`src/rtl/maquina_pkg.sv`:
```
// maquina_pkg: shared definitions for the vending-machine transaction sequencer.
//   - estado_t   : FSM state encoding (ESPERA..TROCO); codes 5..7 are unused.
//   - moeda_unidades(code) : coin code -> value in coin units (1 unit = R$0.25).
//   - preco(id)  : 16-entry price table, id = {d1,d2}, price = 2 + d1 + d2 units.
//   - *_DEF      : default parameter values for maquina_controle.
package maquina_pkg;

  localparam int CREDIT_W_DEF   = 6;
  localparam int TIMEOUT_DEF    = 1000;
  localparam int INIT_STOCK_DEF = 3;
  localparam int PRECO_W        = 4;   // max price is 2+3+3 = 8

  typedef enum logic [2:0] {
    ESPERA  = 3'd0,
    DIGITO2 = 3'd1,
    PAGA    = 3'd2,
    LIBERA  = 3'd3,
    TROCO   = 3'd4
  } estado_t;

  // Coin codes 0..3 are worth 1, 2, 4, 8 units.
  function automatic logic [3:0] moeda_unidades(input logic [1:0] code);
    return 4'd1 << code;
  endfunction

  // Product id is the two captured digits; the price grows with both digits.
  function automatic logic [PRECO_W-1:0] preco(input logic [3:0] id);
    return 4'd2 + {2'b00, id[3:2]} + {2'b00, id[1:0]};
  endfunction

endpackage

```
`src/rtl/maquina_controle_detector_tecla.sv`:
```
// detector_tecla: keypad edge detector.
//   Registers the previous keypad value and flags a press only when the pad
//   was fully released in the previous cycle and exactly one key is down now.
//   Held keys and multi-key chords never produce a strobe.
// Ports:
//   clk, reset   : clock (rising edge), synchronous active-high reset
//   tecla [3:0]  : raw one-hot keypad
//   press        : one-cycle strobe for an accepted key
//   digito [1:0] : digit of the pressed key (key n -> n), valid with press
module detector_tecla (
  input  logic       clk,
  input  logic       reset,
  input  logic [3:0] tecla,
  output logic       press,
  output logic [1:0] digito
);

  logic [3:0] tecla_ant;

  always_ff @(posedge clk) begin
    if (reset) tecla_ant <= 4'd0;
    else       tecla_ant <= tecla;
  end

  assign press = (tecla_ant == 4'd0) && $onehot(tecla);

  // Only meaningful for one-hot input; picks the highest set bit otherwise.
  always_comb begin
    digito = 2'd0;
    for (int i = 0; i < 4; i++)
      if (tecla[i]) digito = 2'(i);
  end

endmodule

```
`src/rtl/maquina_controle.sv`:
```
// maquina_controle: vending-machine transaction sequencer.
//   Captures a two-digit product code from the keypad, accumulates coins in
//   the credit register, pulses the dispenser, then returns any change.
//   An inactivity timer aborts abandoned transactions (refunding credit).
//
// Optional feature (macro ESTOQUE_EN): sixteen 2-bit stock counters, loaded
//   with INIT_STOCK on reset and decremented on each dispense; selecting an
//   empty product raises erro and returns to ESPERA. Without the macro stock
//   is unlimited.
//
// Ports:
//   clk, reset          : clock (rising edge), synchronous active-high reset
//   tecla [3:0]         : one-hot keypad, key n gives digit n
//   moeda_valida        : one-cycle coin strobe, moeda_valor: 0/1/2/3 = 1/2/4/8 units
//   cancela             : cancel button (level)
//   digito [1:0]        : digit expected next (1, 2, 0 = none)
//   produto [3:0]       : captured code {d1,d2}
//   credito             : current credit in coin units
//   libera              : one-cycle dispense pulse
//   troco_valido, troco : one-cycle change strobe and amount
//   moeda_rejeita       : one-cycle coin-returned pulse
//   erro                : one-cycle abort / empty-product pulse
//   estado [2:0]        : current FSM state code
module maquina_controle
  import maquina_pkg::*;
#(
  parameter int CREDIT_W       = CREDIT_W_DEF,
  parameter int TIMEOUT_CYCLES = TIMEOUT_DEF,
  parameter int INIT_STOCK     = INIT_STOCK_DEF
) (
  input  logic                clk,
  input  logic                reset,
  input  logic [3:0]          tecla,
  input  logic                moeda_valida,
  input  logic [1:0]          moeda_valor,
  input  logic                cancela,
  output logic [1:0]          digito,
  output logic [3:0]          produto,
  output logic [CREDIT_W-1:0] credito,
  output logic                libera,
  output logic                troco_valido,
  output logic [CREDIT_W-1:0] troco,
  output logic                moeda_rejeita,
  output logic                erro,
  output logic [2:0]          estado
);

  localparam int SOMA_W  = CREDIT_W + 1;
  localparam int TIMER_W = $clog2(TIMEOUT_CYCLES + 1);
  localparam logic [TIMER_W-1:0] TIMER_FIM = TIMER_W'(TIMEOUT_CYCLES - 1);

  estado_t              st;
  logic [1:0]           d1;
  logic [TIMER_W-1:0]   timer;
  logic                 press;
  logic [1:0]           dig;
  logic [SOMA_W-1:0]    soma;
  logic [SOMA_W-1:0]    preco_atual;
  logic [CREDIT_W-1:0]  resto;
  logic                 coin_ok;
  logic                 pago;
  logic                 timeout;
  logic                 sem_estoque;

  detector_tecla u_det (
    .clk    (clk),
    .reset  (reset),
    .tecla  (tecla),
    .press  (press),
    .digito (dig)
  );

  // One extra bit on the sum exposes credit overflow; an overflowing coin is
  // returned rather than wrapping the credit register.
  assign soma        = {1'b0, credito} + SOMA_W'(moeda_unidades(moeda_valor));
  assign preco_atual = SOMA_W'(preco(produto));
  assign resto       = credito - preco_atual[CREDIT_W-1:0];
  assign coin_ok     = moeda_valida && (st == PAGA) && !soma[CREDIT_W];
  assign pago        = coin_ok && (soma >= preco_atual);
  assign timeout     = (timer == TIMER_FIM);
  assign estado      = st;

`ifdef ESTOQUE_EN
  logic [1:0] estoque [16];
  // Checked against the digit being pressed now, before produto is latched.
  assign sem_estoque = (estoque[{d1, dig}] == 2'd0);
`else
  assign sem_estoque = 1'b0;
`endif

  always_ff @(posedge clk) begin
    if (reset) begin
      st            <= ESPERA;
      digito        <= 2'd1;
      produto       <= 4'd0;
      credito       <= '0;
      libera        <= 1'b0;
      troco_valido  <= 1'b0;
      troco         <= '0;
      moeda_rejeita <= 1'b0;
      erro          <= 1'b0;
      timer         <= '0;
      d1            <= 2'd0;
`ifdef ESTOQUE_EN
      for (int i = 0; i < 16; i++) estoque[i] <= 2'(INIT_STOCK);
`endif
    end else begin
      libera        <= 1'b0;
      troco_valido  <= 1'b0;
      erro          <= 1'b0;
      moeda_rejeita <= 1'b0;
      timer         <= timer + TIMER_W'(1);

      // Any coin not accepted into PAGA (wrong state or overflow) goes back.
      if (moeda_valida && !coin_ok) moeda_rejeita <= 1'b1;

      case (st)
        ESPERA: begin
          timer <= '0;
          if (press) begin
            d1     <= dig;
            st     <= DIGITO2;
            digito <= 2'd2;
          end
        end

        DIGITO2: begin
          if (press) begin
            timer   <= '0;
            produto <= {d1, dig};
            if (sem_estoque) begin
              erro   <= 1'b1;
              st     <= ESPERA;
              digito <= 2'd1;
            end else begin
              st     <= PAGA;
              digito <= 2'd0;
            end
          end else if (cancela) begin
            st     <= ESPERA;
            digito <= 2'd1;
          end else if (timeout) begin
            erro   <= 1'b1;
            st     <= ESPERA;
            digito <= 2'd1;
          end
        end

        PAGA: begin
          if (coin_ok) begin
            credito <= soma[CREDIT_W-1:0];
            timer   <= '0;
          end
          // Completed payment beats a simultaneous cancel; a coin arriving
          // with cancel is still credited and so lands in the refund.
          if (pago) begin
            st     <= LIBERA;
            libera <= 1'b1;
          end else if (cancela || (!coin_ok && timeout)) begin
            st           <= TROCO;
            troco_valido <= coin_ok ? (soma[CREDIT_W-1:0] != '0) : (credito != '0);
            troco        <= coin_ok ? soma[CREDIT_W-1:0] : credito;
            if (!cancela) erro <= 1'b1;
          end
        end

        LIBERA: begin
          // Change strobe is registered on the way into TROCO so it shows
          // two cycles after the final coin.
          credito      <= resto;
          troco_valido <= (resto != '0);
          troco        <= resto;
          st           <= TROCO;
`ifdef ESTOQUE_EN
          estoque[produto] <= estoque[produto] - 2'd1;
`endif
        end

        TROCO: begin
          credito <= '0;
          st      <= ESPERA;
          digito  <= 2'd1;
        end

        default: begin
          st     <= ESPERA;
          digito <= 2'd1;
        end
      endcase
    end
  end

endmodule

```
`config.mk`:
```
export PLATFORM = asap7
export DESIGN_NAME = maquina_controle
export DESIGN_NICKNAME = d
export VERILOG_FILES = /design/src/rtl/maquina_pkg.sv /design/src/rtl/maquina_controle_detector_tecla.sv /design/src/rtl/maquina_controle.sv
export SDC_FILE = /design/constraint.sdc
export NUM_CORES = 1
export LEC_CHECK = 0
export ABC_AREA = 1
export CORE_MARGIN = 0.75
export CORE_UTILIZATION = 50
export CORNER = BC
export DETAILED_ROUTE_END_ITERATION = 10
export DONT_BUFFER_PORTS = 1
export PLACE_DENSITY = 0.77
export SYNTH_ARGS = -nofsm -noshare
export SYNTH_HDL_FRONTEND = slang
export SYNTH_SLANG_ARGS = --single-unit
```
`constraint.sdc`:
```
# times in ps, capacitances in fF
create_clock -name clk -period 390 [get_ports clk]
set_clock_uncertainty 5 [all_clocks]
set_input_delay 39 -clock clk [delete_from_list [all_inputs] [get_ports clk]]
set_output_delay 39 -clock clk [all_outputs]
set_load 1 [all_outputs]
```
### After elaboration in Yosys (flattened, before gate mapping)

Index checks and enable logic that the tools add are counted.

* add/sub/neg operators: 8
* $mul: 0
* divide/modulo/power cells: 0
* magnitude comparators: 1
* equality and inequality tests: 11
* shift operators: 1
* multiplexer cells: 36
* bitwise gates (word level): 2
* reduce and logical (&&, ||, !) cells: 23

Operators by type and width (count)
* case mux 10 bit (3 select lines): 1
* 2-to-1 mux 10 bit: 2
* 2-to-1 mux 3 bit: 6
* 2-to-1 mux 6 bit: 3
* case mux 6 bit (3 select lines): 1
* nonzero test 6 bit: 3
* 2-to-1 mux 1 bit: 12
* 2-to-1 mux 2 bit: 6
* case mux 3 bit (4 select lines): 1
* case mux 6 bit (2 select lines): 1
* adder 10 x 1 -> 10 bit, second input constant: 1
* == test 10 bit, second input constant: 1
* AND reduction 3 bit: 3
* adder 6 x 4 -> 7 bit: 1
* greater-or-equal comparator 7 x 4 -> 1 bit: 1
* == test 3 x 1 -> 1 bit, second input constant: 2
* == test 3 x 2 -> 1 bit, second input constant: 2
* logical AND 1 bit: 6
* case mux 2 bit (3 select lines): 1
* subtractor 6 x 4 -> 6 bit: 1
* adder 1 x 1 -> 2 bit: 2
* adder 3 x 2 -> 4 bit: 1
* logical NOT 4 bit: 1
* inequality test 2 bit, second input constant: 2
* other kinds (16): 21

* bits in registers: 41
* bits in latches: 0
* bits in writable memories: 0
* ROM bits: 0
* input port bits: 10
* output and inout bits: 25
* word-level logic and storage cells: 94
* memories: 0

### Longest topological paths before layout

Gate-level depths: netlist of run 1.

* depth after elaboration: 10
* mapped depth: 14
* gate-level depth less buffers: 13

### Cells and area by module

A second synthesis of run 1 with hierarchy kept.

* cell total of the unflattened synthesis: 329
* area, all modules: 40.066 sq um

By module, submodules not included
* maquina_controle: instances 1, cells each 306, area an instance 37.062 sq um, seq. area each 10.789 sq um
* detector_tecla: instances 1, cells each 23, area an instance 3.003 sq um, seq. area each 1.166 sq um

### Worst setup path before layout of run 1

Ideal clock, no wire load.

* path type: register -> register
* from: reg produto[3]
* to: reg troco_valido
* library setup time: 15.0 ps
* arrival: 278.8 ps
* data required time: 370.0 ps
* setup slack: 91.2 ps
* cell stages (with the launch flop): 12
* path buffers: 0
* period minus slack after synthesis: 298.8 ps
* cell sequence: DFFHQNx1 -> XOR2x2 -> XOR2x2 -> FAx1 -> FAx1 -> MAJx2 -> NOR2x1 -> INVx1 -> AO21x1 -> OA211x2 -> OAI21x1 -> AND2x2

* word-level cells in the longest chain between the ends: 6
* elaborated cells between the ends (all ways): 8
* those cells by class: add/sub: 3; order compare: 1; mux: 2; reduce/logical: 2

Ends and longest elaborated chain
* from (decl): RTL line maquina_controle.sv:38 `output logic [3:0] produto,`
* from (signal assigned): RTL line maquina_controle.sv:130 `produto <= {d1, dig};`
* adder 2 x 2 -> 3 bit *: RTL line maquina_pkg.sv:28 `return 4'd2 + {2'b00, id[3:2]} + {2'b00, id[1:0]};`
* adder 3 x 2 -> 4 bit *: RTL line maquina_pkg.sv:28
* greater-or-equal comparator 7 x 4 -> 1 bit: RTL line maquina_controle.sv:79 `assign pago = coin_ok && (soma >= preco_atual);`
* logical AND 1 bit: RTL line maquina_controle.sv:79
* 2-to-1 mux 1 bit: RTL line maquina_controle.sv:156 `if (pago) begin`
* case mux 1 bit (2 select lines) *: RTL line maquina_controle.sv:117 `case (st)`
* to (signal assigned): RTL line maquina_controle.sv:161 `troco_valido <= coin_ok ? (soma[CREDIT_W-1:0] != '0) : (credito != '0);`
* to (signal assigned): RTL line maquina_controle.sv:171 `troco_valido <= (resto != '0);`
* to (decl): RTL line maquina_controle.sv:41 `output logic troco_valido,`

Every way passes the cells marked *; elsewhere a longest branch is shown, timed or not.
A chain may end at the register's enable or synchronous reset.

### Worst setup path after layout of run 1

Same ends and word-level chain as after synthesis.

==> results by group, run 1 <==
Detailed routing
  • DR iter-0 viols: 51
  • DR vias/cell: 6.464
  • DRC errors left: 0
  • Pre-Repair DR Iteration Count: 3
  • DR WL/cell: 1.666 µm
  • ANT nets after route: 0
  • DRT Wirelength: 693 µm
  • Via count: 2689

Hold path
  • Min-delay src: moeda_valida
  • Hold Crit Class: primary input to register

Global route
  • Largest net degree at the start of global routing: 25
  • Most Crowded Layer GR: M2
  • M2 usage: 18.20%
  • GR Util All Layers: 7.901%
  • M3 Use GR: 15.16%
  • GRT overflow: 0
  • Vias in the first global route: 2508
  • Global-route wire length before repair: 1.148 mm
  • GR Util M4: 2.814%

STA
  • Fin. max-slew vios: 0
  • Tcrit/Tclk final: 82.85%
  • Slew HR: 65.20%
  • Fin. Hold Viols: 0
  • Post-Route Setup TNS: 0 ps
  • Max Freq: 3.095 GHz
  • Worst-Margin Slew: 111.4 ps
  • RSZ-0062 raised after global routing: false
  • Setup violators final: 0
  • Hold WS: 2.843 ps
  • Final min period: 323.1 ps

Critical path
  • Critical Path Source: produto[3]
  • Critical Path Sink: troco_valido
  • CP Data Arrival Time: 350 ps
  • Reg2Reg Depth: 11
  • Reg2reg start: produto[3]
  • Req. time, crit path: 417 ps
  • FF-to-FF End: troco_valido
  • R2r setup slk: 67 ps
  • Worst-path fanout max: 4
  • Worst setup path class: register to register
  • CP Capture Type: register
  • Startpoint Class: register

Pwr
  • Leakage: 27.40 nW
  • Total chip power: 302.8 µW
  • Max VDD drop: 2.173 mV
  • Pwr dens: 7076 nW/µm²

Placed design
  • Port Buf Inserts: 0
  • Dpl hpwl: 541.6 µm
  • Inst Count DP: 400
  • RD Place Congestion: 0.6000

Logic synthesis
  • Syn nets: 360
  • Syn Inst Count: 348
  • FF+latch count, synth: 41
  • Post-Syn Area: 41.25 µm²
  • Avg Inst Size Synth: 0.1185 µm²
  • Cell variety after synth: 32
  • Ys Warns: 1
  • Register area share after synthesis: 28.99%

Flow run
  • Max Cap Violations: 0

Floorplan
  • Row cnt: 33
  • Starting Density: 51.03%
  • Die area: 112.0 µm²
  • Die W: 10.58 µm
  • Core ar.: 80.83 µm²
  • Die height: 10.58 µm
  • I/O pins: 35

Clock network
  • Postcts setup bufs: 0
  • Worst-Skew Late Latency: 41 ps
  • CTS H-Tree Depth: 2
  • Total CTS buffers: 5
  • CTS tree: done
  • Post-CTS Hold Buffers: 6
  • Clk Tree Root Cell: BUFx2
  • Clock Tree Buf Depth: 2
  • Clock transition at the registers of the reported paths: 31 ps
  • PostCTS Resize Cnt: 0
  • CTS sink count: 41

Layout
  • Area occupied by multi-input gates: 24.65 µm²
  • Commonest non-fill, non-tap cell in the layout: INVx1
  • Antenna Cells: 0
  • Area growth syn-to-layout: 3.746%
  • Share of layout cells above drive strength 1: 20.00%
  • Fin nets: 361
  • Finished Core Util: 52.94%
  • Filler cells: 439
  • Most frequent cells in the layout: INVx1, NAND2x1, DFFHQNx1
  • Register area: 11.96 µm²
  • Post-Layout Cell Count: 416

Outcome
  • Status: finished, final reports clean
==> per-layer routing <==
layer,vias up,routed length (µm),share of wire [%]
M4,26,66,9.5
M6,0,0,0
M5,0,23,3.3
M2,1427,279,40
M7,-,0,0
M1,1098,-,-
M3,138,323,47
==> worst max-delay path, stage by stage (launching register included) <==
cell and delay, ps:
DFFHQNx1 54, XOR2x2 31, XOR2x2 26, FAx1 26, FAx1 36, MAJx2 31, NOR2x1 11, INVx1 11
AO21x1 25, OA211x2 32, OAI21x1 6, AND2x2 16
==> cell families (layout without fill, tap and decap cells) <==
logic type	count (synthesis)	count (layout)	synth area share, %
and+or+nand+nor	127	127	30.01
xor gates and xnor gates	19	19	7.388
buffers and inverters	79	81	11.24
adders and majority gates	3	3	1.308
AOI/OAI and AO/OA	79	79	21.07
DFF	41	41	28.99
==> synthesized netlist by cell type <==
| master | n | area share [%] |
|---|---|---|
| OAI21x1 | 24 | 6.8 |
| INVx1 | 56 | 5.9 |
| OA21x2 | 2 | 0.49 |
| AOI21x1 | 29 | 8.2 |
| NAND3x1 | 10 | 3.9 |
| BUFx3 | 2 | 0.42 |
| BUFx6f | 4 | 1.4 |
| DFFHQNx1 | 41 | 29 |
| AO21x1 | 17 | 3.6 |
| AND2x2 | 11 | 2.3 |
| OA211x2 | 7 | 2.0 |
| BUFx12f | 1 | 0.64 |
| NAND2x2 | 2 | 0.71 |
| AND4x1 | 4 | 0.99 |
| NOR3x2 | 1 | 0.71 |
| INVx3 | 2 | 0.35 |
| INVx2 | 5 | 0.71 |
| OR5x1 | 1 | 0.28 |
| INVx4 | 2 | 0.42 |
| AND5x1 | 2 | 0.57 |
| BUFx2 | 6 | 1.1 |
| AND2x4 | 1 | 0.35 |
| OR2x2 | 1 | 0.21 |
| OR4x1 | 1 | 0.25 |
| XOR2x2 | 18 | 7.0 |
| FAx1 | 2 | 0.99 |
| MAJx2 | 1 | 0.32 |
| AND3x1 | 20 | 4.2 |
| NOR2x1 | 22 | 4.7 |
| BUFx4f | 1 | 0.28 |
| XNOR2x2 | 1 | 0.39 |
| NAND2x1 | 51 | 11 |
==> power by group <==
| group | switching (mW) | internal, mW |
|---|---|---|
| registers | 0.00368 | 0.163 |
| clock network | 0.0567 | 0.0245 |
| logic | 0.0347 | 0.0207 |
| total | 0.0951 | 0.208 |
==> stage by stage <==
step           setup WS (ps)  cell area, µm²
2_1_floorplan          91.21           41.25
3_3_place_gp           72.07           41.60
3_5_place_dp           70.48           41.60
4_1_cts                68.49           42.65
5_1_grt                60.13           42.79
6_report               66.87           42.79
==> layout make-up <==
type | instances | area share (%)
flip-flops and latches | 41 | 27.94
clock inverters | 2 | 0.4089
multi-input cells | 228 | 57.62
clock buffers | 6 | 1.022
inverters | 65 | 7.155
repair buffers | 8 | 1.363
well taps | 66 | 4.497
==> worst min-delay path by stage <==
stage,to,slack (ps),cells past startpoint
after floorplan,moeda_rejeita,34,1
after global placement,digito[1],31,1
after detailed placement,digito[1],32,1
after CTS,moeda_rejeita,0.7,2
after global routing,libera,2,2
final,libera,3,2
==> sequential cells by signal (all words and copies together), names as in the netlist, 2 cells and up <==
register,count
digito,2
estado,3
credito,6
u_det.tecla_ant,4
timer,10
produto,4
d1,2
troco,6
(Power assumes the default switching activity.)
==> run 2, diff against run 1 <==
clock period = 330 ps   (was 390 ps; I/O delays follow)
==> run 2 against run 1 <==
Combinational power is 21% higher. Maximum frequency rose by 7.1%. Count of clock-buffer cells in the layout did not move. Final area rose by 1.3%. Utilization is 0.70 points higher. Flip-flop and latch count is the same. Sequential share of layout area down 0.37 points. Via count grew 1.7%. Total power grew 19%. Non-clock buffer count is 7 higher. Clock power increased by 18%. Sequential power increased by 18%. Largest cell class unchanged.
==> results by group, run 2 (synthesis results as in run 1) <==
Detailed routing
  • DRC errors left: 0 (unchanged)
  • DR WL/cell: 1.610 µm (-3.4%)
  • DR vias/cell: 6.463 (about the same)
  • DRT Wirelength: 681 µm (-1.7%)
  • ANT nets after route: 0 (unchanged)
  • Pre-Repair DR Iteration Count: 3 (unchanged)
  • Via count: 2734 (+1.7%)
  • DR iter-0 viols: 56 (+9.8%)

Layout
  • Most frequent cells in the layout: INVx1, NAND2x1, DFFHQNx1
  • Top Registers: timer: 10 flops, credito: 6 flops, troco: 6 flops
  • Largest register FFs: 10 (unchanged)
  • Most flops, register: timer
  • Share of layout cells above drive strength 1: 21.57% (+1.6 points)
  • Antenna Cells: 0 (unchanged)
  • Fin nets: 368 (+1.9%)
  • Post-Layout Cell Count: 423 (+1.7%)
  • Area growth syn-to-layout: 5.125%
  • Commonest non-fill, non-tap cell in the layout: INVx1

Floorplan
  • Row cnt: 33 (unchanged)
  • Die area: 112.0 µm² (unchanged)
  • Core ar.: 80.83 µm² (unchanged)
  • Die height: 10.58 µm (unchanged)
  • Starting Density: 51.03% (unchanged)
  • Die W: 10.58 µm (unchanged)
  • I/O pins: 35 (unchanged)

Pwr
  • Max VDD drop: 2.242 mV (+3.2%)
  • Power share of the combinational group: 18.7% (+0.4 points)
  • Pwr dens: 8284 nW/µm² (+17%)
  • Sw Share: 31.38% (-0.044 points)
  • Net Sw Power: 112.7 µW (+18%)
  • Leakage: 27.94 nW (+2.0%)
  • Flop pwr share: 54.7% (-0.2 points)
  • Internal Power: 246.5 µW (+19%)
  • Clock power frac: 26.6% (-0.2 points)

Critical path
  • Req. time, crit path: 358 ps (-59 ps)
  • CP Data Arrival Time: 329 ps (-20 ps)
  • Startpoint Class: register
  • Cell breakdown of the critical path: XOR2x2 > XOR2x2 > FAx1 > FAx1 > MAJx2 > NOR2x1 > INVx1 > AO21x1 > OA211x2 > OAI21x1 > AND2x2
  • Worst path max stage delay: 53 ps (about the same)
  • Slowest cell on crit path: DFFHQNx1
  • Worst setup path class: register to register
  • Critical Path Source: produto[1]
  • Worst-path fanout max: 4 (unchanged)
  • CP Capture Type: register
  • Reg2reg start: produto[1]

Hold path
  • Min-delay src: tecla[2]
  • Hold Crit Class: primary input to register

Global route
  • Global-route wire length before repair: 1.133 mm (-1.3%)
  • M3 Use GR: 14.48% (-0.67 points)
  • GR Util All Layers: 7.883% (-0.018 points)
  • Vias in the first global route: 2543 (+1.4%)
  • M2 usage: 18.18% (about the same)
  • GR Util M4: 3.692% (+0.88 points)
  • Most Crowded Layer GR: M2
  • GRT overflow: 0 (unchanged)
  • Largest net degree at the start of global routing: 25 (unchanged)

Clock network
  • PostCTS Resize Cnt: 0 (unchanged)
  • CTS sink count: 41 (unchanged)
  • Clk Tree Root Cell: BUFx2
  • Total CTS buffers: 5 (unchanged)
  • CTS H-Tree Depth: 2 (unchanged)
  • Worst-Skew Late Latency: 41 ps (about the same)
  • Postcts setup bufs: 0 (unchanged)
  • Clock transition at the registers of the reported paths: 31 ps (about the same)
  • Clock Tree Buf Depth: 2 (unchanged)
  • Post-CTS Hold Buffers: 11 (+5)
  • CTS tree: done

Flow run
  • Max Cap Violations: 0 (unchanged)

Placed design
  • Dpl hpwl: 533.4 µm (-1.5%)
  • Inst Count DP: 404 (+1.0%)
  • Post-Place Worst Slack: 29.66 ps (-40.82 ps)
  • RD Place Congestion: 0.6119 (+2.0%)
  • Port Buf Inserts: 0 (unchanged)

STA
  • Setup violators final: 0 (unchanged)
  • Fin. Hold Viols: 0 (unchanged)
  • Tcrit/Tclk final: 91.46% (+8.6 points)
  • Fin. max-slew vios: 0 (unchanged)
  • Worst-Margin Slew: 115.2 ps (+3.860 ps)
  • Fin worst setup slack: 28.18 ps (-38.69 ps)
  • RSZ-0062 raised after global routing: false
  • Slew HR: 63.99% (-1.2 points)
  • Final min period: 301.8 ps (-21.31 ps)
  • Post-Route Setup TNS: 0 ps (unchanged)
  • Max Freq: 3.313 GHz (+7.1%)

Outcome
  • Status: finished, final reports clean
==> run 2: cell count changes in the layout (fill, tap and decap cells not counted), sizes merged <==
cell,previous run,this run
BUF,14,21
==> run 2: path summary, 6_finish.rpt <==
path | end | slack [ps] | depth (start not counted)
worst min-delay path | u_det.tecla_ant[2] | 3 | 3
worst max-delay path | troco_valido | 28 | 11
worst max register to register | troco_valido | 28 | 11
worst min register to register | timer[0] | 40 | 1
==> run 2: power groups by stage <==
stage	registers [mW]	logic (mW)	clock network [mW]
2_1_floorplan	0.202	0.0670	0
3_3_place_gp	0.204	0.0616	0
6_report	0.196	0.0672	0.0956
5_1_grt	0.197	0.0704	0.103
4_1_cts	0.196	0.0672	0.0972
3_5_place_dp	0.204	0.0619	0
==> run 2: stage by stage <==
| stage | instance area, µm² | hold slack, ps | utilization, % | total power, mW |
|---|---|---|---|---|
| 2_1_floorplan | 41.25 | 28.01 | - | 0.2692 |
| 5_1_grt | 43.36 | 2.172 | 53.64 | 0.3702 |
| 6_report | 43.36 | 2.681 | 53.64 | 0.3592 |
| 4_1_cts | 43.36 | 2.625 | 53.64 | 0.3609 |
| 3_5_place_dp | 41.95 | 24.23 | 51.89 | 0.2658 |
| 3_3_place_gp | 41.95 | 24.44 | 51.89 | 0.2653 |
==> run 2: area by class of cell <==
type | count | area, µm²
Sequential cell | 41 | 11.96
Clock buffer | 6 | 0.4374
Multi-Input combinational cell | 228 | 24.65
Fill cell | 443 | 37.47
Timing Repair Buffer | 15 | 1.152
Inverter | 65 | 3.062
Clock inverter | 2 | 0.1750
Tap cell | 66 | 1.925
==> run 2: routing by layer <==
layer  wire length (µm)  vias up  part of all wire (%)
M7                    0        -                     0
M6                    0        0                     0
M5                   23        0                   3.4
M4                   67       31                   9.8
M3                  311      127                    46
M2                  279     1464                    41
M1                    -     1112                     -
==> run 2: critical path, delay by kind of cell (launching register included) <==
kind                     cells  cell delay [ps]
AO/OA/AOI/OAI                3               61
XOR/XNOR                     2               56
adder cells (fa/ha/maj)      3               79
buffers and inverters        1               11
flip-flops                   1               53
AND/OR/NAND/NOR              2               26
==> run 3, diff against run 2 <==
CORE_UTILIZATION = 42   (was 50)
HOLD_SLACK_MARGIN = 2.0   (was not set)
PLACE_DENSITY = 0.68   (was 0.77)
==> run 3 against run 2 <==
First-iteration DRC count decreased by 21%. Wire length increased by 5.3%. Global-route usage decreased by 0.95 points. Critical path depth unchanged. Clock power about the same. Maximum frequency about the same. Utilization decreased by 8.3 points. Die area increased by 16%. Combinational power about the same. Count of clock-buffer cells in the layout unchanged. Register-to-register slack about the same.
==> results by group, run 3 (synthesis results as in run 1) <==
Critical path
  • Startpoint Class: register
  • Reg2Reg Depth: 11 (unchanged)
  • CP Data Arrival Time: 329 ps (about the same)
  • Worst-path fanout max: 4 (unchanged)
  • Worst path max stage delay: 53 ps (about the same)
  • Cell breakdown of the critical path: XOR2x2 > XOR2x2 > FAx1 > FAx1 > MAJx2 > NOR2x1 > INVx1 > AO21x1 > OA211x2 > OAI21x1 > AND2x2
  • Worst setup path class: register to register
  • Req. time, crit path: 358 ps (about the same)
  • Slowest cell on crit path: DFFHQNx1
  • CP Capture Type: register

Clock network
  • Clk Tree Root Cell: BUFx2
  • CTS tree: done
  • Clock Tree Buf Depth: 2 (unchanged)
  • CTS sink count: 41 (unchanged)
  • Total CTS buffers: 5 (unchanged)
  • Clock transition at the registers of the reported paths: 30 ps (-2 ps)
  • Worst-Skew Late Latency: 41 ps (about the same)
  • CTS H-Tree Depth: 2 (unchanged)
  • Postcts setup bufs: 0 (unchanged)

STA
  • Final min period: 301.9 ps (+0.04590 ps)
  • Post-Route Setup TNS: 0 ps (unchanged)
  • Setup violators final: 0 (unchanged)
  • Slew HR: 63.85% (-0.14 points)
  • Tcrit/Tclk final: 91.47% (about the same)
  • Worst-Margin Slew: 115.7 ps (+0.4570 ps)
  • Max Freq: 3.313 GHz (about the same)
  • Fin. max-slew vios: 0 (unchanged)
  • RSZ-0062 raised after global routing: false
  • Hold WS: 4.820 ps (+2.139 ps)
  • Fin. Hold Viols: 0 (unchanged)

Pwr
  • Total chip power: 359.3 µW (about the same)
  • Internal Power: 246.5 µW (about the same)
  • Clock power frac: 26.6% (about the same)
  • Pwr dens: 8253 nW/µm² (-0.37%)
  • Sw Share: 31.38% (about the same)
  • Leakage: 27.94 nW (unchanged)
  • Net Sw Power: 112.8 µW (about the same)
  • Max VDD drop: 2.933 mV (+31%)
  • Power share of the combinational group: 18.7% (about the same)
  • Flop pwr share: 54.7% (about the same)

Hold path
  • Hold Crit Class: primary input to register
  • WHS Path Cells: 3 (unchanged)

Detailed routing
  • Pre-Repair DR Iteration Count: 4 (+1)
  • ANT nets after route: 0 (unchanged)
  • DR WL/cell: 1.671 µm (+3.8%)
  • Via count: 2646 (-3.2%)
  • DRT Wirelength: 717 µm (+5.3%)
  • DR vias/cell: 6.168 (-4.6%)
  • DRC errors left: 0 (unchanged)
  • DR iter-0 viols: 44 (-21%)

Flow run
  • Max Cap Violations: 0 (unchanged)

Global route
  • Global-route wire length before repair: 1.193 mm (+5.3%)
  • Largest net degree at the start of global routing: 25 (unchanged)
  • GR Util All Layers: 6.931% (-0.95 points)
  • GRT overflow: 0 (unchanged)
  • Vias in the first global route: 2527 (-0.63%)

Layout
  • Filler cells: 499 (+13%)
  • Commonest non-fill, non-tap cell in the layout: INVx1
  • Largest register FFs: 10 (unchanged)
  • Top Registers: timer: 10 flops, credito: 6 flops, troco: 6 flops
  • Fin nets: 368 (unchanged)
  • Area growth syn-to-layout: 5.549%
  • Register area: 11.96 µm² (unchanged)
  • Antenna Cells: 0 (unchanged)
  • Share of layout cells above drive strength 1: 21.57% (unchanged)
  • Most frequent cells in the layout: INVx1, NAND2x1, DFFHQNx1
  • Area occupied by multi-input gates: 24.65 µm² (unchanged)
  • Final Cell Area: 43.54 µm² (+0.40%)
  • Most flops, register: timer

Floorplan
  • Die W: 11.41 µm (+7.8%)
  • Starting Density: 42.94% (-8.1 points)
  • Core ar.: 96.05 µm² (+19%)
  • Die area: 130.2 µm² (+16%)
  • I/O pins: 35 (unchanged)
  • Row cnt: 36 (+9.1%)
  • Die height: 11.41 µm (+7.8%)

Placed design
  • RD Place Congestion: 0.5945 (-2.8%)
  • Port Buf Inserts: 0 (unchanged)
  • Dpl cell area: 42.12 µm² (+0.42%)
  • Dpl hpwl: 561.5 µm (+5.3%)

Outcome
  • Status: finished, final reports clean
## run 3: cell counts in the layout (fill, tap and decap cells not counted)
Identical to the previous run, type by type.
## run 3: power groups by stage
stage	combinational, mW	sequential [mW]	clock (mW)
after floorplan	0.0670	0.202	0
after global placement	0.0620	0.204	0
after detailed placement	0.0622	0.204	0
after CTS	0.0676	0.196	0.0986
after global routing	0.0710	0.197	0.103
final	0.0672	0.196	0.0957
## run 3: final cells by class
cell class              instances  area share (%)
multi-input cells             228           56.63
flip-flops and latches         41           27.46
inverters                      65           7.033
well taps                      72           4.823
repair buffers                 15           2.646
clock buffers                   6           1.005
clock inverters                 2          0.4019
## run 3: routing by layer
| layer | routed length (µm) | share of wire, % | GRT usage, % | up-vias |
|---|---|---|---|---|
| M7 | 0 | 0 | 0 | - |
| M5 | 23 | 3.2 | 2.121 | 0 |
| M2 | 308 | 43 | 16.31 | 1416 |
| M1 | - | - | - | 1112 |
| M4 | 55 | 7.7 | 2.586 | 26 |
| M6 | 0 | 0 | 0 | 0 |
| M3 | 329 | 46 | 12.87 | 92 |
## run 3: critical path, delay by kind of cell (launching register included)
family	cells	cell delay, ps
AO/OA/AOI/OAI	3	61
XOR/XNOR	2	57
adder cells (fa/ha/maj)	3	78
buffers and inverters	1	11
flip-flops	1	53
AND/OR/NAND/NOR	2	27
## run 3: path summary, 6_finish.rpt
check | slack (ps) | startpoint | endpoint
worst min register to register | 40 | timer[0] | timer[0]
worst max register to register | 28 | produto[3] | troco_valido
worst min-delay path | 5 | tecla[2] | u_det.tecla_ant[2]
worst max-delay path | 28 | produto[3] | troco_valido
## run 3: timing repair
action | CTS | global route
endpoints found under the hold margin | 21 | 0
setup endpoints to repair | 0 | 0
resized for setup | 0 | 0
hold buffers | 11 | 0
## run 3: stage by stage
step | worst slack (ps) | cells | utilization, %
floorplan | 31.21 | 348 | -
global placement | 33.34 | 410 | 43.85
detailed placement | 30.53 | 410 | 43.85
CTS | 28.81 | 429 | 45.32
global route | 18.30 | 429 | 45.32
finish | 28.14 | 429 | 45.32
